===== src/rtl/lfsr_bank.sv =====
// ============================================================================
// lfsr_bank : bank of independent XNOR-feedback LFSRs with seed loading,
//             warm-up tracking and all-ones lock-state recovery.
// Rev 1.0
// ============================================================================
`default_nettype none

module lfsr_bank #(
    parameter int              WIDTH      = 25,
    parameter int              CHANNELS   = 4,
    parameter logic [WIDTH-1:0] TAP_MASK  = WIDTH'(25'h0000009),
    parameter int              STEPS      = 1,
    parameter logic [63:0]     RESET_SEED = 64'd1,
    parameter int              WARMUP     = 8,
    localparam int             CW         = (CHANNELS > 1) ? $clog2(CHANNELS) : 1
) (
    input  logic                      Clk,
    input  logic                      Reset,
    input  logic                      Enable,
    input  logic                      load_valid,
    output logic                      load_ready,
    input  logic [CW-1:0]             load_chan,
    input  logic [WIDTH-1:0]          load_seed,
    input  logic                      clear_lockup,
    output logic [CHANNELS*WIDTH-1:0] pseudo_rand,
    output logic [CHANNELS-1:0]       rand_valid,
    output logic [CHANNELS-1:0]       lockup
);

    function automatic logic [WIDTH-1:0] f_step(input logic [WIDTH-1:0] s);
        logic [WIDTH-1:0] v;
        v = s;
        for (int i = 0; i < STEPS; i++) begin
            v = {~^(v & TAP_MASK), v[WIDTH-1:1]};
        end
        return v;
    endfunction

    logic r_load_ready;
    logic w_take;

    assign w_take     = load_valid & r_load_ready;
    assign load_ready = r_load_ready;

    // Ready drops for exactly one cycle after each accepted transfer.
    always_ff @(posedge Clk or negedge Reset) begin
        if (!Reset) begin
            r_load_ready <= 1'b1;
        end else begin
            r_load_ready <= ~w_take;
        end
    end

    for (genvar c = 0; c < CHANNELS; c++) begin : g_chan
        localparam logic [WIDTH-1:0] C_SEED = WIDTH'(RESET_SEED + 64'(c));

        logic [WIDTH-1:0] r_state;
        logic [7:0]       r_cnt;
        logic             r_lock;
        logic             w_hit;
        logic             w_set;

        // Out-of-range channel indices match no channel and so change nothing.
        assign w_hit = w_take && (load_chan == CW'(c));
        assign w_set = w_hit ? (&load_seed) : (Enable && (&r_state));

        always_ff @(posedge Clk or negedge Reset) begin
            if (!Reset) begin
                r_state <= C_SEED;
                r_cnt   <= 8'd0;
                r_lock  <= 1'b0;
            end else begin
                if (w_hit) begin
                    r_state <= (&load_seed) ? C_SEED : load_seed;
                    r_cnt   <= 8'd0;
                end else if (Enable) begin
                    r_state <= (&r_state) ? C_SEED : f_step(r_state);
                    if (r_cnt != 8'(WARMUP)) begin
                        r_cnt <= r_cnt + 8'd1;
                    end
                end
                r_lock <= w_set | (r_lock & ~clear_lockup);
            end
        end

        assign pseudo_rand[c*WIDTH +: WIDTH] = r_state;
        assign rand_valid[c]                 = (r_cnt == 8'(WARMUP));
        assign lockup[c]                     = r_lock;
    end

endmodule

`default_nettype wire


===== config.mk =====
export PLATFORM = asap7
export DESIGN_NAME = lfsr_bank
export DESIGN_NICKNAME = d
export VERILOG_FILES = /design/src/rtl/lfsr_bank.sv
export SDC_FILE = /design/constraint.sdc
export NUM_CORES = 1
export LEC_CHECK = 0
export ABC_AREA = 1
export BUFFER_PORTS_ARGS = -buffer_cell BUFx2_ASAP7_75t_R
export CAP_MARGIN = 20
export CORE_UTILIZATION = 35
export CORNER = BC
export CTS_BUF_LIST = BUFx16f_ASAP7_75t_R
export CTS_CLUSTER_SIZE = 8
export DETAILED_ROUTE_END_ITERATION = 12
export PLACE_DENSITY = 0.53
export SLEW_MARGIN = 15
export SYNTH_ARGS = -nofsm -noshare
export SYNTH_HDL_FRONTEND = slang
export SYNTH_SLANG_ARGS = --single-unit

===== constraint.sdc =====
# times in ps, capacitances in fF
create_clock -name Clk -period 535 [get_ports Clk]
set_input_delay 53.5 -clock Clk [delete_from_list [all_inputs] [get_ports Clk]]
set_output_delay 53.5 -clock Clk [all_outputs]
set_load 0.5 [all_outputs]

After elaboration in Yosys (flattened, before gate mapping)
Index checks and enable logic that the tools add are counted. W data, S select, Z words.

Register bits: 137. Word-level logic and storage cells: 101. Bits of input ports: 32.

Reductions and logical operators: 30. Eq/ne operators: 11. Mux-type cells: 32. Bitwise gates (word level): 11. Add/subtract/negate cells: 4.

Operators with widths (number): $mux W25 (16); $reduce_and A25 Y1 (5); $reduce_xnor A25 Y1 (4); $mux W8 (12); $add A8 B1 Y8 const B (4); $eq A8 B4 Y1 const B (4); $ne A8 B4 Y1 const B (4); $reduce_bool A2 Y1 (8); $logic_and A1 B1 Y1 (8); $reduce_and A2 Y1 (4); $and A1 B1 Y1 (5); $eq A2 B2 Y1 const B (2); $mux W1 (4); $or A1 B1 Y1 (4); $eq A2 B1 Y1 const B (1); $logic_not A2 Y1 (1); $not A1 Y1 (2).

Longest topological paths before layout
Gate-level depths: netlist (run 1).

Depth after elaboration: 4. Mapped depth: 10.

Least setup slack after synthesis (run 1)
OpenSTA, ideal clock, no wires.

Kind: input to register. Start point: input port load_valid. End point: register g_chan[3].r_state[10]. Required time: 520.0 ps. Data arrival time: 193.7 ps. Setup time: 15.0 ps. Cell stages on the path: 10. Buffers on the path: 2. Path slack: 326.3 ps. Cell sequence: INVx2 > NOR2x1 > AND3x1 > BUFx3 > NOR2x1 > INVx1 > AOI21x1 > BUFx4f > NAND2x1 > NAND2x1.

Longest elaborated chain between the ends: 3.

RTL lines: start, declared (line 20) `input logic load_valid,`; $and A1 B1 Y1 * (line 42) `assign w_take = load_valid & r_load_ready;`; $logic_and A1 B1 Y1 * (line 64) `assign w_hit = w_take && (load_chan == CW'(c));`; $mux W25 / $reduce_bool A2 Y1 (equally long branches); end signal, assigned (line 74) `r_state <= (&load_seed) ? C_SEED : load_seed;`; end signal, assigned (line 77) `r_state <= (&r_state) ? C_SEED : f_step(r_state);`; end, declared (line 57) `logic [WIDTH-1:0] r_state;`.

Mark *: on every way between the ends. The rest lies on a longest branch, timed or not. A chain may end at the register's enable or synchronous reset.

Worst setup path after layout (run 1)
Start point: register r_load_ready (netlist: load_ready). End point: register g_chan[3].r_state[12].

Longest elaborated chain between the ends: 3.

RTL lines: start, declared (line 39) `logic r_load_ready;`; start signal, assigned (line 50) `r_load_ready <= ~w_take;`; $and A1 B1 Y1 * (line 42); $logic_and A1 B1 Y1 * (line 64); $mux W25 / $reduce_bool A2 Y1 (equally long branches).

Marked as above.

==> results.toml, run 1 <==
[yosys]
synth_top_area_share_pct = 37.2
synth_ff_type = "DFFASRHQNx1"
syn_inst = 1123
synth_most_common_cell = "NAND2x1"
synthTopCellsByCount = "NAND2x1 (259), NOR2x1 (193), INVx1 (166), AOI21x1 (147), DFFASRHQNx1 (137)"
ys_seq_area_share_pct = 37.2
ys.warnings.count = 1
netlist_area_sq_um = 140
syn_area_per_cell_sq_um = 0.124
synth_top_area_cell = "DFFASRHQNx1"
synth-async-reset-ratio_pct = 100
synth-seq-cells = 137
yosysUniqueCellTypes = 31
synthTopCellsByArea = "DFFASRHQNx1 (37%), NAND2x1 (16%), AOI21x1 (12%)"

[place]
io_buffer_count = 140
hpwl_um = 2760
routabilityCongestion = 0.588
placed_cell_area_sq_um = 157

[pwr]
seqPwrFrac_pct = 35.9
p_int_mw = 0.937
power_mw = 1.52
netSwitchingFraction_pct = 38.3
p_leak_nw = 81.7
peakVddDrop_v = 0.00367
clockPowerShare_pct = 32.5
p_comb_share_pct = 31.7
power.switching_mw = 0.582
powerDensity_mw_per_mm2 = 9260

[clock_network]
cts_tree = "built"
path_clk_slew_ps = 11
cts_resized = 0
cts_buffers = 17
holdBufCountCts = 0
post-cts-setup-buffers = 0
cts_buffer_depth = 2
clkLatencyLatePin_ps = 49
numClockSinks = 137
htreeDepth = 4
ctsRootBufferMaster = "BUFx16f"

[routing]
routed_wl_um = 3670
avgViaCountPerCell = 6.60
drc = 0
firstDrtPassIters = 3
wire_per_inst_um = 2.38
drtAntennaViolNets = 0
vias = 10179
drt-initial-drc-count = 206

[worst_setup_path]
crit_family = "simple AND/OR/NAND/NOR gates"
cpPeakStageDelay_ps = 80
slowest_stage = "AND3x1"
cp_num_buf_inv = 2
critPathCaptureType = "flip-flop"
cp-start-kind = "flip-flop"
path_cells = "NOR2x1, AND3x1, NOR2x1, INVx1, AOI21x1, BUFx6f, NAND2x1, NAND2x1"
crit_type = "flip-flop to flip-flop"
cp_data_arrival_time_ps = 374
worstPathRequired_ps = 575
cp_max_fo = 18

[grt]
grt_overflow = 0
grt_pass1_vias = 9103
track_usage_pct = 9.33
grt_max_degree = 52
grt_pass1_wl_um = 5470

[timing]
finalHoldViolCount = 0
slew_headroom_pct = 30.2
skew_ps = 5.37
finalSetupViolCount = 0
fmax_ghz = 3.00
post-route-period-util_pct = 62.4
worst_pin_slew_ps = 223
finalCriticalPeriod_ps = 334
rsz0062_at_grt = "false"
final_max_slew_viol_count = 0
tns_ps = 0
holdWs_ps = 8.40

[min_path]
worstHoldPathType = "primary input to async pin"

[final_layout]
drive_gt1_share_pct = 18.4
num-nets-final = 1415
fin_area_sq_um = 164
antenna_cells = 0
area_growth_pct = 17.5

[die]
io_pins = 141
die_h_um = 22.0
fp-row-count = 73
die-area_sq_um = 483
initial_core_util_pct = 35.5
die_w_um = 22.0
core_sq_um = 393

[status]
status = "completed"

[flow_run]
max_cap_viol_count = 0
-- stage by stage --
step           utilization [%]  setup slack (ps)  instances
2_1_floorplan                -               326       1259
3_3_place_gp              39.9               189       1506
3_5_place_dp              40.1               191       1510
4_1_cts                   41.8               204       1542
5_1_grt                   41.8               185       1542
6_report                  41.8               201       1542
-- path summary, 6_finish.rpt --
check | slack [ps] | cells past startpoint | endpoint | start
min in group Clk | 24 | 2 | g_chan[2].r_state[0] | load_seed[0]
max in group asynchronous | 417 | 2 | g_chan[3].r_state[2] | Reset
setup / recovery | 201 | 8 | g_chan[3].r_state[12] | load_ready
hold reg to reg | 43 | 1 | g_chan[0].r_cnt[2] | g_chan[0].r_cnt[2]
hold / removal | 8 | 1 | g_chan[1].r_state[13] | Reset
setup reg to reg | 201 | 8 | g_chan[3].r_state[12] | load_ready
-- layout make-up --
cell class | instances | area, sq um
Clock buffer | 17 | 5.45
Clock inverter | 15 | 1.05
Timing Repair Buffer | 150 | 11.6
Inverter | 171 | 7.55
Fill cell | 2157 | 229
Multi-Input combinational cell | 769 | 76.1
Tap cell | 146 | 4.26
Sequential cell | 137 | 51.9
Tie cell | 137 | 5.99
-- layout by cell type, fill, tap and decap left out, drive strengths merged --
cell	n
AND2	28
AND3	16
AND4	13
AO21	19
AOI21	147
AOI211	2
BUF	167
DFFASRHQN	137
INV	186
NAND2	281
NAND3	10
NOR2	193
NOR3	13
OA21	11
OA211	1
OAI21	9
OAI22	3
OR2	2
OR3	3
OR4	13
TIEHI	137
XNOR2	5
-- cell families (layout without fill, tap and decap cells) --
| kind of cell | Yosys count | in the layout | synth area share (%) |
|---|---|---|---|
| AND/OR/NAND/NOR | 572 | 572 | 38.3 |
| buffers and inverters | 216 | 353 | 8.23 |
| AO/OA/AOI/OAI | 192 | 192 | 15.7 |
| flip-flops | 137 | 137 | 37.2 |
| XOR/XNOR | 5 | 5 | 0.575 |
| other | 1 | 137 | 0.0313 |
-- routing by layer --
layer,up-vias,global-route usage (%),wire (um)
M1,3838,-,-
M2,5762,22.8,1540
M3,475,18.3,1780
M4,104,2.48,256
M5,0,1.97,96
M6,0,0,0
M7,-,0,0
-- power groups by stage --
stage               combinational (mW)  clock [mW]  sequential (mW)
floorplan                        0.369           0            0.531
global placement                 0.482           0            0.550
detailed placement               0.487           0            0.549
CTS                              0.487       0.499            0.545
global route                     0.512       0.514            0.552
finish                           0.481       0.493            0.544
-- registers in the layout, indices dropped and copies added, names as in the netlist --
name            flops
load_ready          1
g_chan.r_state    100
g_chan.r_lock       4
g_chan.r_cnt       32
(Power assumes the default switching activity.)
==> run 2: changes to the inputs <==
--- a/config.mk
+++ b/config.mk
@@ -13,7 +13,7 @@
 export CTS_BUF_LIST = BUFx16f_ASAP7_75t_R
 export CTS_CLUSTER_SIZE = 8
 export DETAILED_ROUTE_END_ITERATION = 12
-export PLACE_DENSITY = 0.53
+export PLACE_DENSITY = 0.55
 export SLEW_MARGIN = 15
 export SYNTH_ARGS = -nofsm -noshare
 export SYNTH_HDL_FRONTEND = slang
==> constraint.sdc (replaced) <==
# times in ps, capacitances in fF
create_clock -name Clk -period 270 [get_ports Clk]
set_input_delay 27 -clock Clk [delete_from_list [all_inputs] [get_ports Clk]]
set_output_delay 27 -clock Clk [all_outputs]
set_load 0.5 [all_outputs]
==> results.toml, run 2 (synthesis gave the netlist of run 1 again) <==
[routing]
firstDrtPassIters = 4
drt-initial-drc-count = 193
drtAntennaViolNets = 0
m3WireLength_um = 1690
routed_wl_um = 3600
m2_length_um = 1530
vias = 10362
dr_wl_m4_um = 276
avgViaCountPerCell = 6.63
wire_per_inst_um = 2.31
drc = 0

[clock_network]
ctsRootBufferMaster = "BUFx16f"
path_clk_slew_ps = 11
cts_tree = "built"
post-cts-setup-buffers = 0
cts_buffers = 17
cts_resized = 0
numClockSinks = 137
htreeDepth = 4
clkLatencyLatePin_ps = 50
cts_buffer_depth = 2

[timing]
finalWorstSetupSlack_ps = 28.8
tns_ps = 0
finalSetupViolCount = 0
worst_pin_slew_ps = 148
slew_headroom_pct = 53.9
post-route-period-util_pct = 89.3
fmax_ghz = 4.15
rsz0062_at_grt = "false"
holdWs_ps = -1.27
finalCriticalPeriod_ps = 241
finalHoldViolCount = 3
final_max_slew_viol_count = 0
skew_ps = 6.39

[status]
status = "finished with violations"
violations = "negative hold slack"

[worst_setup_path]
path_cells = "NOR2x1, AND3x1, NOR2x1, INVx1, AOI21x1, BUFx6f, NAND2x1, NAND2x1"
critPathCaptureType = "flip-flop"
rr_endpoint = "g_chan[3].r_state[5]"
worstPathRequired_ps = 301
rr_startpoint = "load_ready"
cp-start-kind = "flip-flop"
cpPeakStageDelay_ps = 50
startpoint = "load_ready"
cp_max_fo = 10
slowest_stage = "DFFASRHQNx1"
crit_type = "flip-flop to flip-flop"
rr_worst_depth = 8
reg2reg_slack_ps = 29
cp_data_arrival_time_ps = 272

[die]
die-area_sq_um = 483
fp-row-count = 73
io_pins = 141
core_sq_um = 393
initial_core_util_pct = 35.5
die_w_um = 22.0
die_h_um = 22.0

[place]
routabilityCongestion = 0.594
io_buffer_count = 140
place_ws_ps = 35.9
hpwl_um = 2760

[pwr]
peakVddDrop_v = 0.00686
p_leak_nw = 83.4
powerDensity_mw_per_mm2 = 18200

[min_path]
worstHoldPathType = "primary input to async pin"

[final_layout]
top_regs = "g_chan.r_state x100, g_chan.r_cnt x32, g_chan.r_lock x4"
num-nets-final = 1436
final_cell_mix = "NAND2x1 (259), NOR2x1 (193), INVx1 (167)"
drive_gt1_share_pct = 19.6
area_growth_pct = 18.8
layout_commonest_cell = "NAND2x1"
antenna_cells = 0
regMostFlops = "g_chan.r_state"
largest_reg_flops = 100

[flow_run]
max_cap_viol_count = 0

[grt]
grt_pass1_vias = 9137
track_usage_pct = 9.10
grt_max_degree = 46
grt_pass1_wl_um = 5340
grt_overflow = 0
==> run 2: changes by cell type in the layout (fill, tap and decap cells not counted), sizes merged <==
| cell | delta |
|---|---|
| BUF | +21 |
==> run 2: critical path: cells and delay by family (launching register included) <==
kind / cells / cell delay, ps
compound gates: 1 / 31
buf+inv: 2 / 34
flops: 1 / 50
simple gates: 5 / 100
==> run 2: timing repair <==
action / CTS / global route
hold endpoints to repair: 18 / 0
hold buffers: 3 / 0
setup endpoints to repair: 0 / 0
==> run 2: cell type report <==
cell class,count,area [sq um]
multi-input combinational,769,76.1
inverter,171,7.55
tap,146,4.26
fill,2158,227
timing repair buffer,171,13.5
tie,137,5.99
sequential,137,51.9
clock inverter,15,1.04
clock buffer,17,5.45
==> run 2: worst max-delay path by stage <==
stage | to | slack, ps | cells past startpoint
detailed placement | g_chan[3].r_state[4] | 36 | 8
global route | g_chan[3].r_state[4] | 19 | 8
CTS | g_chan[3].r_state[5] | 30 | 8
finish | g_chan[3].r_state[5] | 29 | 8
global placement | g_chan[3].r_state[4] | 42 | 8
floorplan | g_chan[3].r_state[10] | 67 | 9
==> run 2: power breakdown <==
part           internal (mW)  leakage (nW)  switching, mW
clock network          0.598          6.21          0.380
registers              0.852          15.2          0.225
logic                  0.407          62.0          0.550
total                   1.86          83.4           1.16
==> run 2: stage by stage <==
stage | util [%] | area [sq um] | hold WS [ps] | total power, mW | cells
CTS | 42.2 | 166 | 0.300 | 3.03 | 1563
global placement | 40.5 | 159 | 42.9 | 2.05 | 1528
floorplan | - | 146 | 1.21 | 1.78 | 1259
finish | 42.2 | 166 | -1.27 | 3.01 | 1563
global route | 42.2 | 166 | 0.821 | 3.12 | 1563
detailed placement | 40.5 | 159 | 43.0 | 2.05 | 1528
==> run 2: layer usage <==
layer  track usage, %  vias up  part of all wire [%]
M1                  -     3880                     -
M5               2.13        2                   2.9
M3               17.4      553                    47
M2               22.7     5818                    42
M7                  0        -                     0
M6                  0        0                     0
M4               2.31      109                   7.7
==> run 3: changes to the inputs <==
--- a/config.mk
+++ b/config.mk
@@ -14,6 +14,7 @@
 export CTS_CLUSTER_SIZE = 8
 export DETAILED_ROUTE_END_ITERATION = 12
 export PLACE_DENSITY = 0.55
+export RECOVER_POWER = 50
 export SLEW_MARGIN = 15
 export SYNTH_ARGS = -nofsm -noshare
 export SYNTH_HDL_FRONTEND = slang
==> results.toml, run 3 (synthesis gave the netlist of run 1 again) <==
[final_layout]
largest_reg_flops = 100
regMostFlops = "g_chan.r_state"
top_regs = "g_chan.r_state x100, g_chan.r_cnt x32, g_chan.r_lock x4"
layout_commonest_cell = "NAND2x1"
area_growth_pct = 18.7
num-nets-final = 1436
fin_area_sq_um = 166
drive_gt1_share_pct = 19.5
final_cell_mix = "NAND2x1 (259), NOR2x1 (193), INVx1 (168)"
antenna_cells = 0

[die]
io_pins = 141
fp-row-count = 73
initial_core_util_pct = 35.5
die-area_sq_um = 483
core_sq_um = 393
die_h_um = 22.0
die_w_um = 22.0

[worst_setup_path]
cp-start-kind = "flip-flop"
cp_data_arrival_time_ps = 271
crit_type = "flip-flop to flip-flop"
rr_startpoint = "load_ready"
cp_max_fo = 10
worstPathRequired_ps = 300
startpoint = "load_ready"
cp-endpoint = "g_chan[3].r_state[5]"
reg2reg_slack_ps = 29
rr_endpoint = "g_chan[3].r_state[5]"
rr_worst_depth = 8
critPathCaptureType = "flip-flop"

[timing]
finalSetupViolCount = 0
worst_pin_slew_ps = 194
fmax_ghz = 4.15
finalCriticalPeriod_ps = 241
tns_ps = 0
skew_ps = 6.29
slew_headroom_pct = 39.5
holdWs_ps = 5.14
final_max_slew_viol_count = 0
rsz0062_at_grt = "false"
post-route-period-util_pct = 89.3
finalHoldViolCount = 0

[clock_network]
cts_resized = 0
htreeDepth = 4
path_clk_slew_ps = 11
ctsRootBufferMaster = "BUFx16f"
clkLatencyLatePin_ps = 49
cts_tree = "built"
numClockSinks = 137
cts_buffer_depth = 2
cts_buffers = 17

[status]
status = "completed"

[routing]
vias = 10363
wire_per_inst_um = 2.31
drc = 0
avgViaCountPerCell = 6.63
drtAntennaViolNets = 0
firstDrtPassIters = 4
routed_wl_um = 3620
drt-initial-drc-count = 196

[place]
routabilityCongestion = 0.594
placed_cell_area_sq_um = 159
io_buffer_count = 140
hpwl_um = 2760

[grt]
grt_pass1_wl_um = 5340
grt_pass1_vias = 9137
grt_max_degree = 46
track_usage_pct = 9.10
grt_overflow = 0

[pwr]
powerDensity_mw_per_mm2 = 18200
power_mw = 3.01
p_leak_nw = 83.2
peakVddDrop_v = 0.00687

[min_path]
min_path_cells = 2
worstHoldPathType = "primary input to flip-flop"

[flow_run]
max_cap_viol_count = 0
run 3: changes by cell type in the layout (fill, tap and decap cells not counted):
| cell | change |
|---|---|
| BUFx2 | +8 |
| BUFx3 | -8 |
| INVx1 | +1 |
| INVx2 | -1 |
run 3: critical path: stages (launching register included):
cell	delay, ps
DFFASRHQNx1	50
NOR2x1	23
AND3x1	40
NOR2x1	19
INVx1	10
AOI21x1	31
BUFx6f	24
NAND2x1	8
NAND2x1	10
run 3: worst min path at each step:
| stage | slack, ps | endpoint | from |
|---|---|---|---|
| after floorplan | 1 | g_chan[0].r_state[0] | Reset |
| after global placement | 43 | g_chan[2].r_cnt[1] | g_chan[2].r_cnt[1] |
| after detailed placement | 43 | g_chan[2].r_cnt[1] | g_chan[2].r_cnt[1] |
| after CTS | 0.3 | g_chan[2].r_state[1] | load_seed[1] |
| after global routing | 2 | g_chan[1].r_state[1] | load_seed[1] |
| final | 5 | g_chan[2].r_state[1] | load_seed[1] |
run 3: layout make-up:
class                   count  area [sq um]
fillers                  2163           227
inverters                 171          7.54
repair buffers            171          13.4
tie cells                 137          5.99
multi-input cells         769          76.1
well taps                 146          4.26
clock buffers              17          5.45
clock inverters            15          1.04
flip-flops and latches    137          51.9
run 3: per-layer routing:
| layer | share of wire, % | up-vias | track usage [%] | wire [um] |
|---|---|---|---|---|
| M1 | - | 3880 | - | - |
| M2 | 42 | 5849 | 22.7 | 1530 |
| M3 | 47 | 533 | 17.4 | 1710 |
| M4 | 7.6 | 99 | 2.31 | 275 |
| M5 | 2.8 | 2 | 2.13 | 102 |
| M6 | 0 | 0 | 0 | 0 |
| M7 | 0 | - | 0 | 0 |
run 3: power by group:
part	leakage (nW)	switching [mW]	internal [mW]	total, mW
registers	15.2	0.225	0.852	1.08
logic	61.8	0.550	0.406	0.956
clock network	6.21	0.379	0.598	0.977
total	83.2	1.15	1.86	3.01
run 3: timing repair:
action                                 4_1_cts  5_1_grt
endpoints found under the hold margin       18        0
setup buffers                                0        0
hold buffers                                 3        0
run 3: metrics by stage:
stage | setup WS, ps | instances | util (%)
after floorplan | 67.3 | 1259 | -
after global placement | 42.4 | 1528 | 40.5
after detailed placement | 35.9 | 1528 | 40.5
after CTS | 30.0 | 1563 | 42.2
after global routing | 19.1 | 1563 | 42.2
final | 29.0 | 1563 | 42.2
